`src/rtl/vector_shift_sequencer.sv`:
```
// rtl/vector_shift_sequencer.sv - chunked issue controller for the vector shift unit
//
// Purpose: accepts one vector shift instruction at a time, walks vs1/vs2 through
// the vector register file in 128-bit chunks, feeds each chunk pair to the
// combinational shift unit, captures the result and writes it back with byte
// enables that cover only the active bytes (vl clamped to VLEN/SEW).
//
// Ports:
//   clk_i, rsn_i                 clock, asynchronous active-low reset
//   req_*                        instruction request (valid/ready handshake)
//   rf_rd_*                      register-file read port (data one cycle after en)
//   su_*                         shift-unit control/operands and result
//   wb_*                         chunk writeback (valid/ready handshake)
//   done_o                       one-cycle pulse after the instruction retires

module vector_shift_sequencer #(
    parameter  int VLEN   = 512,
    localparam int NCHUNK = VLEN / 128,
    localparam int CW     = (NCHUNK > 1) ? $clog2(NCHUNK) : 1,
    localparam int VLW    = $clog2(VLEN / 8) + 1
) (
    input  logic            clk_i,
    input  logic            rsn_i,

    input  logic            req_valid_i,
    output logic            req_ready_o,
    input  logic [1:0]      req_shift_type_i,
    input  logic [2:0]      req_vsew_i,
    input  logic [VLW-1:0]  req_vl_i,
    input  logic [4:0]      req_vs1_addr_i,
    input  logic [4:0]      req_vs2_addr_i,
    input  logic [4:0]      req_vd_addr_i,

    output logic            rf_rd_en_o,
    output logic [4:0]      rf_rd_addr1_o,
    output logic [4:0]      rf_rd_addr2_o,
    output logic [CW-1:0]   rf_rd_chunk_o,
    input  logic [127:0]    rf_rd_data1_i,
    input  logic [127:0]    rf_rd_data2_i,

    output logic            su_chip_enable_o,
    output logic [1:0]      su_shift_type_o,
    output logic [2:0]      su_vsew_o,
    output logic [127:0]    su_vs1_o,
    output logic [127:0]    su_vs2_o,
    input  logic [127:0]    su_vd_i,

    output logic            wb_valid_o,
    input  logic            wb_ready_i,
    output logic [4:0]      wb_addr_o,
    output logic [CW-1:0]   wb_chunk_o,
    output logic [127:0]    wb_data_o,
    output logic [15:0]     wb_be_o,

    output logic            done_o
);

    localparam logic [2:0] S_IDLE  = 3'd0;
    localparam logic [2:0] S_READ  = 3'd1;
    localparam logic [2:0] S_LATCH = 3'd2;
    localparam logic [2:0] S_SHIFT = 3'd3;
    localparam logic [2:0] S_WB    = 3'd4;

    logic [2:0]     state_q;
    logic [1:0]     type_q;
    logic [2:0]     vsew_q;
    logic [4:0]     vs1_q;
    logic [4:0]     vs2_q;
    logic [4:0]     vd_q;
    logic [CW-1:0]  k_q;
    logic [CW-1:0]  last_q;
    logic [VLW-1:0] tb_q;
    logic [127:0]   op1_q;
    logic [127:0]   op2_q;
    logic [127:0]   wb_data_q;
    logic [15:0]    wb_be_q;
    logic           done_q;

    logic [VLW-1:0] vlmax;
    logic [VLW-1:0] vl_clamped;
    logic [VLW-1:0] tb_calc;
    logic [CW-1:0]  last_calc;
    logic           req_null;
    logic [15:0]    be_calc;

    // Request decode. Only evaluated for legal SEW; reserved SEW and vl==0
    // retire without touching the register file.
    always_comb begin
        vlmax      = VLW'(VLEN / 8) >> req_vsew_i[1:0];
        vl_clamped = (req_vl_i > vlmax) ? vlmax : req_vl_i;
        tb_calc    = vl_clamped << req_vsew_i[1:0];
        // ceil(TB/16)-1 == floor((TB-1)/16) whenever TB >= 1
        last_calc  = CW'((tb_calc - VLW'(1)) >> 4);
        req_null   = (req_vl_i == '0) || req_vsew_i[2];
    end

    // Byte b of chunk k is live when its absolute byte index is below TB.
    always_comb begin
        be_calc = '0;
        for (int b = 0; b < 16; b++) begin
            be_calc[b] = (VLW'({k_q, 4'(b)}) < tb_q);
        end
    end

    always_ff @(posedge clk_i or negedge rsn_i) begin
        if (!rsn_i) begin
            state_q   <= S_IDLE;
            type_q    <= '0;
            vsew_q    <= '0;
            vs1_q     <= '0;
            vs2_q     <= '0;
            vd_q      <= '0;
            k_q       <= '0;
            last_q    <= '0;
            tb_q      <= '0;
            op1_q     <= '0;
            op2_q     <= '0;
            wb_data_q <= '0;
            wb_be_q   <= '0;
            done_q    <= 1'b0;
        end else begin
            done_q <= 1'b0;
            case (state_q)
                S_IDLE: begin
                    if (req_valid_i) begin
                        type_q <= req_shift_type_i;
                        vsew_q <= req_vsew_i;
                        vs1_q  <= req_vs1_addr_i;
                        vs2_q  <= req_vs2_addr_i;
                        vd_q   <= req_vd_addr_i;
                        k_q    <= '0;
                        if (req_null) begin
                            done_q <= 1'b1;
                        end else begin
                            tb_q    <= tb_calc;
                            last_q  <= last_calc;
                            state_q <= S_READ;
                        end
                    end
                end
                S_READ: begin
                    state_q <= S_LATCH;
                end
                S_LATCH: begin
                    op1_q   <= rf_rd_data1_i;
                    op2_q   <= rf_rd_data2_i;
                    state_q <= S_SHIFT;
                end
                S_SHIFT: begin
                    wb_data_q <= su_vd_i;
                    wb_be_q   <= be_calc;
                    state_q   <= S_WB;
                end
                S_WB: begin
                    // Writeback payload holds until the consumer takes it.
                    if (wb_ready_i) begin
                        if (k_q == last_q) begin
                            done_q  <= 1'b1;
                            state_q <= S_IDLE;
                        end else begin
                            k_q     <= k_q + CW'(1);
                            state_q <= S_READ;
                        end
                    end
                end
                default: begin
                    state_q <= S_IDLE;
                end
            endcase
        end
    end

    assign req_ready_o      = (state_q == S_IDLE);
    assign rf_rd_en_o       = (state_q == S_READ);
    assign rf_rd_addr1_o    = vs1_q;
    assign rf_rd_addr2_o    = vs2_q;
    assign rf_rd_chunk_o    = k_q;
    assign su_chip_enable_o = (state_q == S_SHIFT);
    assign su_shift_type_o  = type_q;
    assign su_vsew_o        = vsew_q;
    assign su_vs1_o         = op1_q;
    assign su_vs2_o         = op2_q;
    assign wb_valid_o       = (state_q == S_WB);
    assign wb_addr_o        = vd_q;
    assign wb_chunk_o       = k_q;
    assign wb_data_o        = wb_data_q;
    assign wb_be_o          = wb_be_q;
    assign done_o           = done_q;

endmodule

```
`config.mk`:
```
export PLATFORM = ihp-sg13g2
export DESIGN_NAME = vector_shift_sequencer
export DESIGN_NICKNAME = d
export VERILOG_FILES = /design/src/rtl/vector_shift_sequencer.sv
export SDC_FILE = /design/constraint.sdc
export NUM_CORES = 1
export LEC_CHECK = 0
export BUFFER_PORTS_ARGS = -buffer_cell sg13g2_buf_2
export CAP_MARGIN = 0
export CORE_MARGIN = 20
export CORE_UTILIZATION = 50
export CTS_CLUSTER_SIZE = 4
export DETAILED_ROUTE_END_ITERATION = 10
export PLACE_DENSITY_LB_ADDON = 0.2
export SYNTH_ARGS = -nofsm -noshare
export SYNTH_HDL_FRONTEND = slang
export SYNTH_SLANG_ARGS = --single-unit
```
`constraint.sdc`:
```
create_clock -name clk_i -period 1.74 [get_ports clk_i]
set_input_delay 0 -clock clk_i [delete_from_list [all_inputs] [get_ports clk_i]]
set_output_delay 0 -clock clk_i [all_outputs]
set_load 0.01 [all_outputs]
```
==> results of run 1 <==
==> power groups by stage <==
stage                     sequential, mW  clock [mW]  combinational, mW
after floorplan                     23.0           0               6.09
after global placement              22.3           0               12.8
after detailed placement            22.4           0               13.0
after CTS                           22.4        14.6               13.7
after global routing                23.1        15.2               15.2
final                               22.9        14.9               14.6
==> cells by family after synthesis <==
group	Yosys count	synth area share, %
xor gates and xnor gates	4	0.186
AOI/OAI and AO/OA	62	1.96
DFF	435	68.1
buffers and inverters	83	3.26
muxes	409	23.8
and+or+nand+nor	96	2.70
==> worst min-delay path, cell delays in order <==
cell and delay [ns]:
sg13g2_buf_2 0.10, sg13g2_mux2_1 0.15, sg13g2_nand2_1 0.04, sg13g2_o21ai_1 0.05
sg13g2_nand2_1 0.04, sg13g2_o21ai_1 0.05
==> final cells by class <==
| class | instances | area share, % |
|---|---|---|
| Multi-Input combinational cell | 571 | 17.2 |
| Clock inverter | 1 | 0.0105 |
| Inverter | 13 | 0.150 |
| Sequential cell | 435 | 41.0 |
| Timing Repair Buffer | 1429 | 30.4 |
| Clock buffer | 129 | 11.2 |
==> stage by stage <==
step | power [mW] | utilization, % | instance area, um^2 | setup slack (ns) | instances
after floorplan | 29.1 | - | 31300 | 0.690 | 1089
after global placement | 35.1 | 64.2 | 39400 | 0.398 | 2032
after detailed placement | 35.4 | 64.2 | 39400 | 0.345 | 2034
after CTS | 50.7 | 84.7 | 52000 | 0.140 | 2578
after global routing | 53.5 | 84.7 | 52000 | 0.0236 | 2578
final | 52.3 | 84.7 | 52000 | 0.155 | 2578
==> cell usage after synthesis (8+ instances only) <==
cell             count  area share [%]
sg13g2_o21ai_1      39             1.1
sg13g2_a21oi_1      10            0.29
sg13g2_mux2_1      408              24
sg13g2_nand2_1      26            0.60
sg13g2_inv_1        11            0.19
sg13g2_buf_1        11            0.26
sg13g2_nor2_1       26            0.60
sg13g2_buf_8        17             1.3
sg13g2_buf_2        33            0.96
sg13g2_dfrbpq_1    435              68
sg13g2_nor3_1        8            0.23
sg13g2_buf_4         8            0.37
==> routing by layer <==
metal / global-route usage [%] / vias to the layer above / wire length, um
Metal1: - / 7199 / -
Metal2: 46.1 / 8620 / 62000
Metal3: 26.2 / 975 / 49500
Metal4: 2.23 / 40 / 9100
Metal5: 0.373 / - / 788
==> sequential cells by signal, indices dropped and copies added, names as in the netlist, 3 cells and up <==
register / count
wb_addr_o: 5
su_vs2_o: 128
wb_data_o: 128
su_vsew_o: 3
tb_q: 7
wb_be_o: 16
rf_rd_addr1_o: 5
su_vs1_o: 128
state_q: 3
rf_rd_addr2_o: 5
==> worst max-delay path by stage <==
stage / startpoint / endpoint / slack (ns) / cells after the start
floorplan: state_q[2]$_DFFE_PN0P_ / tb_q[0]$_DFFE_PN0P_ / 0.69 / 7
global placement: state_q[2]$_DFFE_PN0P_ / wb_data_o[20]$_DFFE_PN0P_ / 0.40 / 7
detailed placement: state_q[2]$_DFFE_PN0P_ / wb_data_o[13]$_DFFE_PN0P_ / 0.35 / 7
CTS: state_q[2]$_DFFE_PN0P_ / su_chip_enable_o / 0.14 / 7
global route: state_q[2]$_DFFE_PN0P_ / su_chip_enable_o / 0.02 / 7
finish: state_q[2]$_DFFE_PN0P_ / su_chip_enable_o / 0.16 / 7
==> results.txt, run 1 <==
----------------------------------------------------
[Route]
  Remaining number of nets flagged by the antenna check after routing ... 0
  Drt first-iter violations ... 1,481
  First-pass DRT Iterations ... 4
  Per-cell via count in the routed design ... 6.53
  DR vias ... 16,834
  DRC ... 0
  Total wire length ... 121 mm
  Average wire length per cell after detail routing ... 47.1 um

[STA]
  Number of pins exceeding their max-slew limit in the final report ... 0
  Portion of the clock cycle consumed by the worst path in the final layout ... 91.1%
  Sum of negative setup slack ... 0 ns
  Headroom to the max-slew limit ... 85.7%
  Setup clock skew after layout ... 0.0126 ns
  Actual slew at the worst max-slew pin ... 0.359 ns
  Final number of setup-violating endpoints ... 0
  Post-layout minimum cycle time ... 1.58 ns
  Tightest hold margin ... 0.0496 ns
  Highest attainable clock frequency ... 0.631 GHz
  Final hold vios ... 0
  Setup repair after global routing missed its margin ... false
  Pins over their fanout limit ... 1

[CTS]
  Post-cts sizing count ... 0
  H-tree lvl count ... 4
  Sinks on Clock Net ... 435
  Clock edge transition at the registers on the reported setup and hold paths ... 0.02 ns
  Clock tree from TritonCTS ... done
  Total setup buffers inserted after CTS ... 0
  Root Buffer Master ... sg13g2_buf_8
  TritonCTS buffer count ... 126
  Maximum number of buffers from clock root to sink ... 3
  # hold bufs at CTS ... 414
  Clock latency at the later pin of the worst-skew pair ... 0.42 ns

[Cells and area]
  Area added between synthesis and finish ... 66.1%
  Highest-count cells in the layout ignoring fill and taps ... sg13g2_buf_2 (863), sg13g2_dfrbpq_1 (435), sg13g2_dlygate4sd3_1 (414)
  Most common library cell in the layout ignoring fill and taps ... sg13g2_buf_2
  Number of inserted diodes ... 0
  Share of layout cells above drive strength 1 ... 39.2%
  Multi-input gate area ... 8960 um^2
  FF+latch area ... 21,300 um^2
  Final #Nets ... 2,991
  Layout filler cell count ... 1,480

[Pwr]
  Leakage ... 1300 nW
  Switching Fraction ... 25.8%
  Internal power ... 38.9 mW
  Power share of the clock group ... 28.5%
  Combinational cell fraction of total power ... 27.8%
  Power spent charging and discharging nets ... 13.5 mW
  Maximum vdd drop ... 0.0123 V
  Sequential fraction of design power ... 43.7%
  Power Dens Cells ... 1010 nW/um^2

[Critical path]
  Crit-path cells ... buf_1, nor2b_1, nand2_2, inv_4, buf_1, buf_2, buf_2
  End of the worst register-to-register path ... wb_data_o[36]$_DFFE_PN0P_
  Largest fanout of any net on the critical path ... 8
  R2R Setup Slk ... 0.24 ns
  WP buf/inv ... 5
  Crit path launch type ... register
  Family with the most delay on the worst path ... buffers and inverters
  Worst setup path class ... register to output pin
  Cell type of the slowest stage on the worst timing path ... sg13g2_buf_2
  Number of cells on the worst reg-to-reg path ... 7
  Worst reg2reg startpoint ... state_q[2]$_DFFE_PN0P_
  Arrival @ worst endpoint ... 1.58 ns
  Req. time, crit path ... 1.74 ns
  Delay of the slowest critical-path stage ... 0.21 ns
  Critical path capture point type ... output pin

[Run status]
  Violations in the final reports ... fanout limit
  Outcome ... finished with violations

[Placed design]
  RD Place Congestion ... 0.659
  Port-buffer cells ... 843
  HPWL after detailed placement ... 76.2 mm

[Worst hold path]
  Min-delay src ... req_vl_i[3]
  Worst min path class ... primary input to register
  Endpoint with the worst hold slack ... tb_q[3]$_DFFE_PN0P_
  Hold Path Depth ... 6

[Global routing]
  Pin count of the biggest net entering global routing ... 17
  Wire length of the first global-routing pass ... 166 mm
  Antenna violations before repair ... 0
  Via count of the first global-routing pass ... 16,816
  Global router's overall resource usage ... 18.1%
  Total congestion overflow ... 0

[Die]
  Starting utilization of the core area ... 51.0%
  Die ar. ... 84,200 um^2
  Taps Inserted ... 0
  Site Rows ... 65
  Core Box Area ... 61,300 um^2
  Boundary pin count ... 844
  Horizontal die dimension ... 290 um
  Die height ... 290 um

[Synthesis]
  Number of nets in the synthesized netlist ... 1,504
  Synth Instances ... 1,089
  Syn. warnings ... 1
  Avg Synthesized Cell Area ... 28.7 um^2
  Primary FF master, synth ... sg13g2_dfrbpq_1
  Area of the mapped netlist ... 31,300 um^2
  Distinct cell type count of the synthesized netlist ... 34
  Number of storage elements in the synthesis netlist ... 435
  Sequential cell area fraction in the yosys report ... 68.1%

[Run]
  Number of max-capacitance violations reported ... 0

----------------------------------------------------
Power figures use the tool's default switching activity.
==> run 2, diff against run 1 <==
--- a/config.mk
+++ b/config.mk
@@ -5,10 +5,12 @@
 export SDC_FILE = /design/constraint.sdc
 export NUM_CORES = 1
 export LEC_CHECK = 0
+export ABC_CLOCK_PERIOD_IN_PS = 1740
 export BUFFER_PORTS_ARGS = -buffer_cell sg13g2_buf_2
 export CAP_MARGIN = 0
 export CORE_MARGIN = 20
 export CORE_UTILIZATION = 50
+export CTS_BUF_LIST = sg13g2_buf_8
 export CTS_CLUSTER_SIZE = 4
 export DETAILED_ROUTE_END_ITERATION = 10
 export PLACE_DENSITY_LB_ADDON = 0.2
==> run 2 against run 1 <==
Net effect:
- the flow still finishes with violations (fanout limit)
- sequential share of layout area increased by 2.4 points
- combinational power hardly changed
- first-iteration DRC count shrank 6.2%
- flip-flop and latch count did not move
- sequential power about the same
- global-route usage shrank 0.92 points
- total power down 13%
- hold slack improved by 0.046 ns
- final cell count about the same
- die area unchanged
- highest routed layer unchanged
==> results.txt, run 2 (synthesis results as in run 1) <==
----------------------------------------------------
[Die]
  Starting utilization of the core area ... 51.0% (unchanged)
  Taps Inserted ... 0 (unchanged)
  Site Rows ... 65 (unchanged)
  Die height ... 290 um (unchanged)
  Core Box Area ... 61,300 um^2 (unchanged)
  Horizontal die dimension ... 290 um (unchanged)
  Die ar. ... 84,200 um^2 (unchanged)
  Boundary pin count ... 844 (unchanged)

[Global routing]
  Wire length of the first global-routing pass ... 158 mm (was 166 mm)
  Via count of the first global-routing pass ... 16,415 (was 16,816)
  Global router's overall resource usage ... 17.2% (was 18.1%)
  Pin count of the biggest net entering global routing ... 17 (unchanged)
  Total congestion overflow ... 0 (unchanged)
  Antenna violations before repair ... 0 (unchanged)

[Route]
  Total wire length ... 115 mm (was 121 mm)
  DRC ... 0 (unchanged)
  Wire length the detailed router placed on Metal2 ... 59.3 mm (was 62.0 mm)
  Metal3 Wirelength ... 48.4 mm (was 49.5 mm)
  Average wire length per cell after detail routing ... 44.8 um (was 47.1 um)
  Metal4 layer wire length in the routed design ... 7.16 mm (was 9.10 mm)
  Remaining number of nets flagged by the antenna check after routing ... 0 (unchanged)
  First-pass DRT Iterations ... 5 (was 4)
  Per-cell via count in the routed design ... 6.36 (was 6.53)
  DR vias ... 16,392 (was 16,834)
  Drt first-iter violations ... 1,389 (was 1,481)
  Top sig layer ... Metal5 (unchanged)

[Cells and area]
  Final instance area ... 49,100 um^2 (was 52,000 um^2)
  Most common library cell in the layout ignoring fill and taps ... sg13g2_buf_2 (unchanged)
  Area added between synthesis and finish ... 57.1% (was 66.1%)
  Final #Nets ... 2,989 (was 2,991)
  Number of inserted diodes ... 0 (unchanged)
  Share of layout cells above drive strength 1 ... 39.2% (about the same)
  Layout filler cell count ... 1,827 (was 1,480)
  Highest-count cells in the layout ignoring fill and taps ... sg13g2_buf_2 (863), sg13g2_dfrbpq_1 (435), sg13g2_dlygate4sd3_1 (412) (was sg13g2_buf_2 (863), sg13g2_dfrbpq_1 (435), sg13g2_dlygate4sd3_1 (414))

[Pwr]
  Leakage ... 1360 nW (was 1300 nW)
  Power Dens Cells ... 931 nW/um^2 (was 1010 nW/um^2)
  Maximum vdd drop ... 0.0121 V (was 0.0123 V)
  Power share of the clock group ... 18.8% (was 28.5%)
  Combinational cell fraction of total power ... 31.4% (was 27.8%)
  Power spent charging and discharging nets ... 12.2 mW (was 13.5 mW)
  Switching Fraction ... 26.6% (was 25.8%)
  Sequential fraction of design power ... 49.8% (was 43.7%)
  Internal power ... 33.6 mW (was 38.9 mW)

[STA]
  Number of pins exceeding their max-slew limit in the final report ... 0 (unchanged)
  Setup repair after global routing missed its margin ... false (unchanged)
  Post-layout minimum cycle time ... 1.53 ns (was 1.58 ns)
  Headroom to the max-slew limit ... 86.5% (was 85.7%)
  Pins over their fanout limit ... 1 (unchanged)
  Highest attainable clock frequency ... 0.652 GHz (was 0.631 GHz)
  Final number of setup-violating endpoints ... 0 (unchanged)
  Sum of negative setup slack ... 0 ns (unchanged)
  Final hold vios ... 0 (unchanged)
  Setup clock skew after layout ... 0.00967 ns (was 0.0126 ns)
  Portion of the clock cycle consumed by the worst path in the final layout ... 88.1% (was 91.1%)
  Actual slew at the worst max-slew pin ... 0.340 ns (was 0.359 ns)

[Critical path]
  Largest fanout of any net on the critical path ... 8 (unchanged)
  Crit path launch type ... register (unchanged)
  Req. time, crit path ... 1.74 ns (about the same)
  Arrival @ worst endpoint ... 1.53 ns (was 1.58 ns)
  Critical path capture point type ... output pin (unchanged)
  Worst setup path class ... register to output pin (unchanged)

[Worst hold path]
  Worst min path class ... primary input to register (unchanged)

[CTS]
  TritonCTS buffer count ... 126 (unchanged)
  Sinks on Clock Net ... 435 (unchanged)
  Maximum number of buffers from clock root to sink ... 3 (unchanged)
  H-tree lvl count ... 4 (unchanged)
  Clock latency at the later pin of the worst-skew pair ... 0.36 ns (was 0.42 ns)
  Clock tree from TritonCTS ... done (unchanged)
  Clock edge transition at the registers on the reported setup and hold paths ... 0.03 ns (was 0.02 ns)
  Post-cts sizing count ... 0 (unchanged)
  Root Buffer Master ... sg13g2_buf_8 (unchanged)

[Run status]
  Violations in the final reports ... fanout limit (unchanged)
  Outcome ... finished with violations (unchanged)

[Run]
  Number of max-capacitance violations reported ... 0 (unchanged)

[Placed design]
  Placed cell area ... 39,400 um^2 (unchanged)
  RD Place Congestion ... 0.659 (unchanged)
  HPWL after detailed placement ... 76.2 mm (unchanged)
  Port-buffer cells ... 843 (unchanged)

----------------------------------------------------
==> run 2: area by class of cell <==
class,count,area (um^2),area share [%]
timing repair buffer,1427,15700,32.0
inverter,13,78.0,0.159
sequential,435,21300,43.4
clock buffer,129,3040,6.19
clock inverter,1,5.44,0.0111
multi-input combinational,571,8960,18.2
==> run 2: final timing paths <==
kind / endpoint / cells after the start / start / slack [ns]
setup / recovery: su_chip_enable_o / 7 / state_q[2]$_DFFE_PN0P_ / 0.21
hold / removal: done_o$_DFF_PN0_ / 4 / req_vl_i[4] / 0.1
setup reg to reg: tb_q[0]$_DFFE_PN0P_ / 7 / state_q[2]$_DFFE_PN0P_ / 0.25
hold reg to reg: tb_q[2]$_DFFE_PN0P_ / 2 / tb_q[2]$_DFFE_PN0P_ / 0.29
max in group asynchronous: wb_data_o[85]$_DFFE_PN0P_ / 5 / rsn_i / 0.65
min in group asynchronous: su_vs1_o[50]$_DFFE_PN0P_ / 2 / rsn_i / 0.35
==> run 2: power groups by stage <==
stage / Combinational, mW / Sequential (mW) / Clock, mW
after floorplan: 6.09 / 23.0 / 0
after global placement: 12.8 / 22.3 / 0
after detailed placement: 13.0 / 22.4 / 0
after CTS: 13.7 / 22.4 / 8.37
after global routing: 15.0 / 23.0 / 8.94
final: 14.4 / 22.8 / 8.61
==> run 2: critical path: stages, from the launching register on <==
cell,delay [ns]
sg13g2_dfrbpq_1,0.19
sg13g2_buf_1,0.13
sg13g2_nor2b_1,0.12
sg13g2_nand2_2,0.10
sg13g2_inv_4,0.09
sg13g2_buf_1,0.20
sg13g2_buf_2,0.21
sg13g2_buf_2,0.13
==> run 2: metal layers <==
layer	vias to the layer above	track usage, %
Metal2	8345	43.6
Metal1	7185	-
Metal4	36	1.49
Metal5	-	0.170
Metal3	826	25.7
==> run 2: stage by stage <==
step / hold slack [ns] / setup WS [ns] / std cells / utilization, % / power (mW)
after floorplan: 0.0813 / 0.690 / 1089 / - / 29.1
after global placement: 0.165 / 0.398 / 2032 / 64.2 / 35.1
after detailed placement: 0.166 / 0.345 / 2034 / 64.2 / 35.4
after CTS: 0.0384 / 0.196 / 2576 / 80.1 / 44.4
after global routing: 0.0694 / 0.0742 / 2576 / 80.1 / 47.0
final: 0.0961 / 0.207 / 2576 / 80.1 / 45.8
==> run 2: what timing repair did <==
| item | CTS | global route |
|---|---|---|
| setup buffers | 0 | 0 |
| hold endpoints to repair | 420 | 0 |
| hold buffers | 412 | 0 |
==> run 3, diff against run 2 <==
--- a/config.mk
+++ b/config.mk
@@ -5,11 +5,11 @@
 export SDC_FILE = /design/constraint.sdc
 export NUM_CORES = 1
 export LEC_CHECK = 0
-export ABC_CLOCK_PERIOD_IN_PS = 1740
+export ABC_CLOCK_PERIOD_IN_PS = 1500
 export BUFFER_PORTS_ARGS = -buffer_cell sg13g2_buf_2
 export CAP_MARGIN = 0
 export CORE_MARGIN = 20
-export CORE_UTILIZATION = 50
+export CORE_UTILIZATION = 49
 export CTS_BUF_LIST = sg13g2_buf_8
 export CTS_CLUSTER_SIZE = 4
 export DETAILED_ROUTE_END_ITERATION = 10
==> constraint.sdc (replaced) <==
create_clock -name clk_i -period 1.5 [get_ports clk_i]
set_input_delay 0 -clock clk_i [delete_from_list [all_inputs] [get_ports clk_i]]
set_output_delay 0 -clock clk_i [all_outputs]
set_load 0.01 [all_outputs]
==> run 3 against run 2 <==
Net effect:
- the run still ends with fanout limit unresolved
- register-to-register slack worse by 0.097 ns
- worst setup slack worse by 0.054 ns
- hold slack worse by 0.020 ns
- global-route usage is 1.0 points lower
- non-clock buffer count is 3 higher
- design area is 0.17% higher
- critical path depth is 1 lower
- clock-buffer cell count stayed put
- total power is 15% higher
- critical path type is now register to register
- largest power group unchanged
==> results.txt, run 3 (synthesis results as in run 1) <==
----------------------------------------------------
[STA]
  Sum of negative setup slack ... 0 ns (unchanged)
  Final hold vios ... 0 (unchanged)
  Headroom to the max-slew limit ... 85.1% (was 86.5%)
  Number of pins exceeding their max-slew limit in the final report ... 0 (unchanged)
  Final number of setup-violating endpoints ... 0 (unchanged)
  Setup clock skew after layout ... 0.0104 ns (was 0.00967 ns)
  Pins over their fanout limit ... 1 (unchanged)
  Actual slew at the worst max-slew pin ... 0.374 ns (was 0.340 ns)
  Setup repair after global routing missed its margin ... false (unchanged)
  Highest attainable clock frequency ... 0.742 GHz
  Portion of the clock cycle consumed by the worst path in the final layout ... 89.8%
  Post-layout minimum cycle time ... 1.35 ns

[Placed design]
  Placed cell area ... 39,500 um^2 (was 39,400 um^2)
  RD Place Congestion ... 0.630 (was 0.659)
  HPWL after detailed placement ... 75.0 mm (was 76.2 mm)
  Cell count after placement ... 2,039 (was 2,034)
  Port-buffer cells ... 843 (unchanged)

[Critical path]
  Crit-path cells ... nor2b_1, nand2_2, inv_4, buf_4, buf_1, mux2_1 (was buf_1, nor2b_1, nand2_2, inv_4, buf_1, buf_2, buf_2)
  Worst setup path class ... register to register (was register to output pin)
  R2R Setup Slk ... 0.15 ns (was 0.25 ns)
  Largest fanout of any net on the critical path ... 8 (unchanged)
  Family with the most delay on the worst path ... buffers and inverters (unchanged)
  Delay of the slowest critical-path stage ... 0.24 ns (was 0.21 ns)
  Arrival @ worst endpoint ... 1.58 ns (was 1.53 ns)
  Crit path launch type ... register (unchanged)
  WP buf/inv ... 3 (was 5)
  Req. time, crit path ... 1.74 ns (about the same)
  Cell type of the slowest stage on the worst timing path ... sg13g2_dfrbpq_1 (was sg13g2_buf_2)
  Critical path capture point type ... register (was output pin)

[CTS]
  Total setup buffers inserted after CTS ... 0 (unchanged)
  TritonCTS buffer count ... 126 (unchanged)
  Root Buffer Master ... sg13g2_buf_8 (unchanged)
  Maximum number of buffers from clock root to sink ... 3 (unchanged)
  Clock edge transition at the registers on the reported setup and hold paths ... 0.03 ns (about the same)
  H-tree lvl count ... 4 (unchanged)
  Clock tree from TritonCTS ... done (unchanged)
  Clock latency at the later pin of the worst-skew pair ... 0.37 ns (was 0.36 ns)
  Sinks on Clock Net ... 435 (unchanged)

[Run status]
  Violations in the final reports ... fanout limit (unchanged)
  Outcome ... finished with violations (unchanged)

[Cells and area]
  Number of inserted diodes ... 0 (unchanged)
  FF+latch area ... 21,300 um^2 (unchanged)
  Final Non-Filler Cells ... 2,579 (was 2,576)
  Area added between synthesis and finish ... 57.3% (was 57.1%)
  Share of layout cells above drive strength 1 ... 39.4% (was 39.2%)
  Final instance area ... 49,200 um^2 (was 49,100 um^2)
  Most common library cell in the layout ignoring fill and taps ... sg13g2_buf_2 (unchanged)
  Highest-count cells in the layout ignoring fill and taps ... sg13g2_buf_2 (862), sg13g2_dfrbpq_1 (435), sg13g2_dlygate4sd3_1 (410) (was sg13g2_buf_2 (863), sg13g2_dfrbpq_1 (435), sg13g2_dlygate4sd3_1 (412))
  Layout filler cell count ... 1,970 (was 1,827)
  Final #Nets ... 2,992 (was 2,989)
  Multi-input gate area ... 8960 um^2 (unchanged)

[Route]
  First-pass DRT Iterations ... 5 (unchanged)
  Per-cell via count in the routed design ... 6.17 (was 6.36)
  DRC ... 0 (unchanged)
  Drt first-iter violations ... 1,241 (was 1,389)
  Total wire length ... 111 mm (was 115 mm)
  DR vias ... 15,918 (was 16,392)
  Remaining number of nets flagged by the antenna check after routing ... 0 (unchanged)
  Average wire length per cell after detail routing ... 43.2 um (was 44.8 um)

[Global routing]
  Total congestion overflow ... 0 (unchanged)
  Via count of the first global-routing pass ... 16,202 (was 16,415)
  Pin count of the biggest net entering global routing ... 17 (unchanged)
  Antenna violations before repair ... 0 (unchanged)
  Global router's overall resource usage ... 16.2% (was 17.2%)
  Wire length of the first global-routing pass ... 151 mm (was 158 mm)

[Die]
  Boundary pin count ... 844 (unchanged)
  Site Rows ... 66 (was 65)
  Taps Inserted ... 0 (unchanged)
  Horizontal die dimension ... 293 um (was 290 um)
  Die ar. ... 85,700 um^2 (was 84,200 um^2)
  Die height ... 293 um (was 290 um)
  Core Box Area ... 63,000 um^2 (was 61,300 um^2)
  Starting utilization of the core area ... 49.7% (was 51.0%)

[Pwr]
  Power Dens Cells ... 1070 nW/um^2 (was 931 nW/um^2)
  Maximum vdd drop ... 0.0136 V (was 0.0121 V)
  Leakage ... 1460 nW (was 1360 nW)

[Worst hold path]
  Worst min path class ... primary input to register (unchanged)

[Run]
  Number of max-capacitance violations reported ... 0 (unchanged)

----------------------------------------------------
==> run 3: changes by cell type in the layout (fill, tap and decap cells not counted), sizes merged <==
cell         previous run  this run
buf                  1144      1149
dlygate4sd3           412       410
==> run 3: final cells by class <==
cell class                 count  area share (%)
timing repair buffer        1430            32.2
clock buffer                 129            6.18
sequential                   435            43.3
inverter                      13           0.159
multi-input combinational    571            18.2
clock inverter                 1          0.0111
==> run 3: power by group <==
part	internal, mW	total [mW]	switching [mW]
Combinational	8.82	16.5	7.63
Clock	6.27	10.0	3.73
Sequential	23.8	26.4	2.53
Total	38.9	52.8	13.9
==> run 3: worst paths after layout <==
path,end,depth (start not counted),start
max,wb_data_o[31]$_DFFE_PN0P_,6,state_q[0]$_DFFE_PN0P_
min,done_o$_DFF_PN0_,4,req_vl_i[3]
max reg2reg,wb_data_o[31]$_DFFE_PN0P_,6,state_q[0]$_DFFE_PN0P_
min reg2reg,tb_q[2]$_DFFE_PN0P_,2,tb_q[2]$_DFFE_PN0P_
max in group asynchronous,su_vs1_o[75]$_DFFE_PN0P_,6,rsn_i
min in group asynchronous,su_vs1_o[103]$_DFFE_PN0P_,2,rsn_i
==> run 3: per-stage QoR <==
| stage | setup WS, ns | util (%) | hold WS (ns) | total power [mW] |
|---|---|---|---|---|
| 4_1_cts | 0.121 | 78.1 | 0.000899 | 51.5 |
| 3_5_place_dp | 0.203 | 62.7 | 0.187 | 41.0 |
| 3_3_place_gp | 0.244 | 62.7 | 0.184 | 40.7 |
| 5_1_grt | 0.0183 | 78.1 | 0.0648 | 54.3 |
| 2_1_floorplan | 0.450 | - | 0.0813 | 33.7 |
| 6_report | 0.153 | 78.1 | 0.0764 | 52.8 |
==> run 3: worst min-delay path, delay by kind of cell <==
| kind | cells | cell delay (ns) |
|---|---|---|
| AOI/OAI and AO/OA | 2 | 0.24 |
| buffers and inverters | 1 | 0.10 |
| and+or+nand+nor | 1 | 0.05 |
==> run 3: timing repair <==
action,in CTS,in global routing
endpoints found under the hold margin,417,1
hold buffers,409,1
resized for setup,0,0
==> run 3: per-layer routing <==
metal	part of all wire [%]	global-route usage (%)	vias to the layer above	routed length, um
Metal3	42	24.3	696	46800
Metal1	-	-	7201	-
Metal5	0.37	0.0965	-	411
Metal2	52	40.9	7997	57800
Metal4	5.7	1.52	24	6380
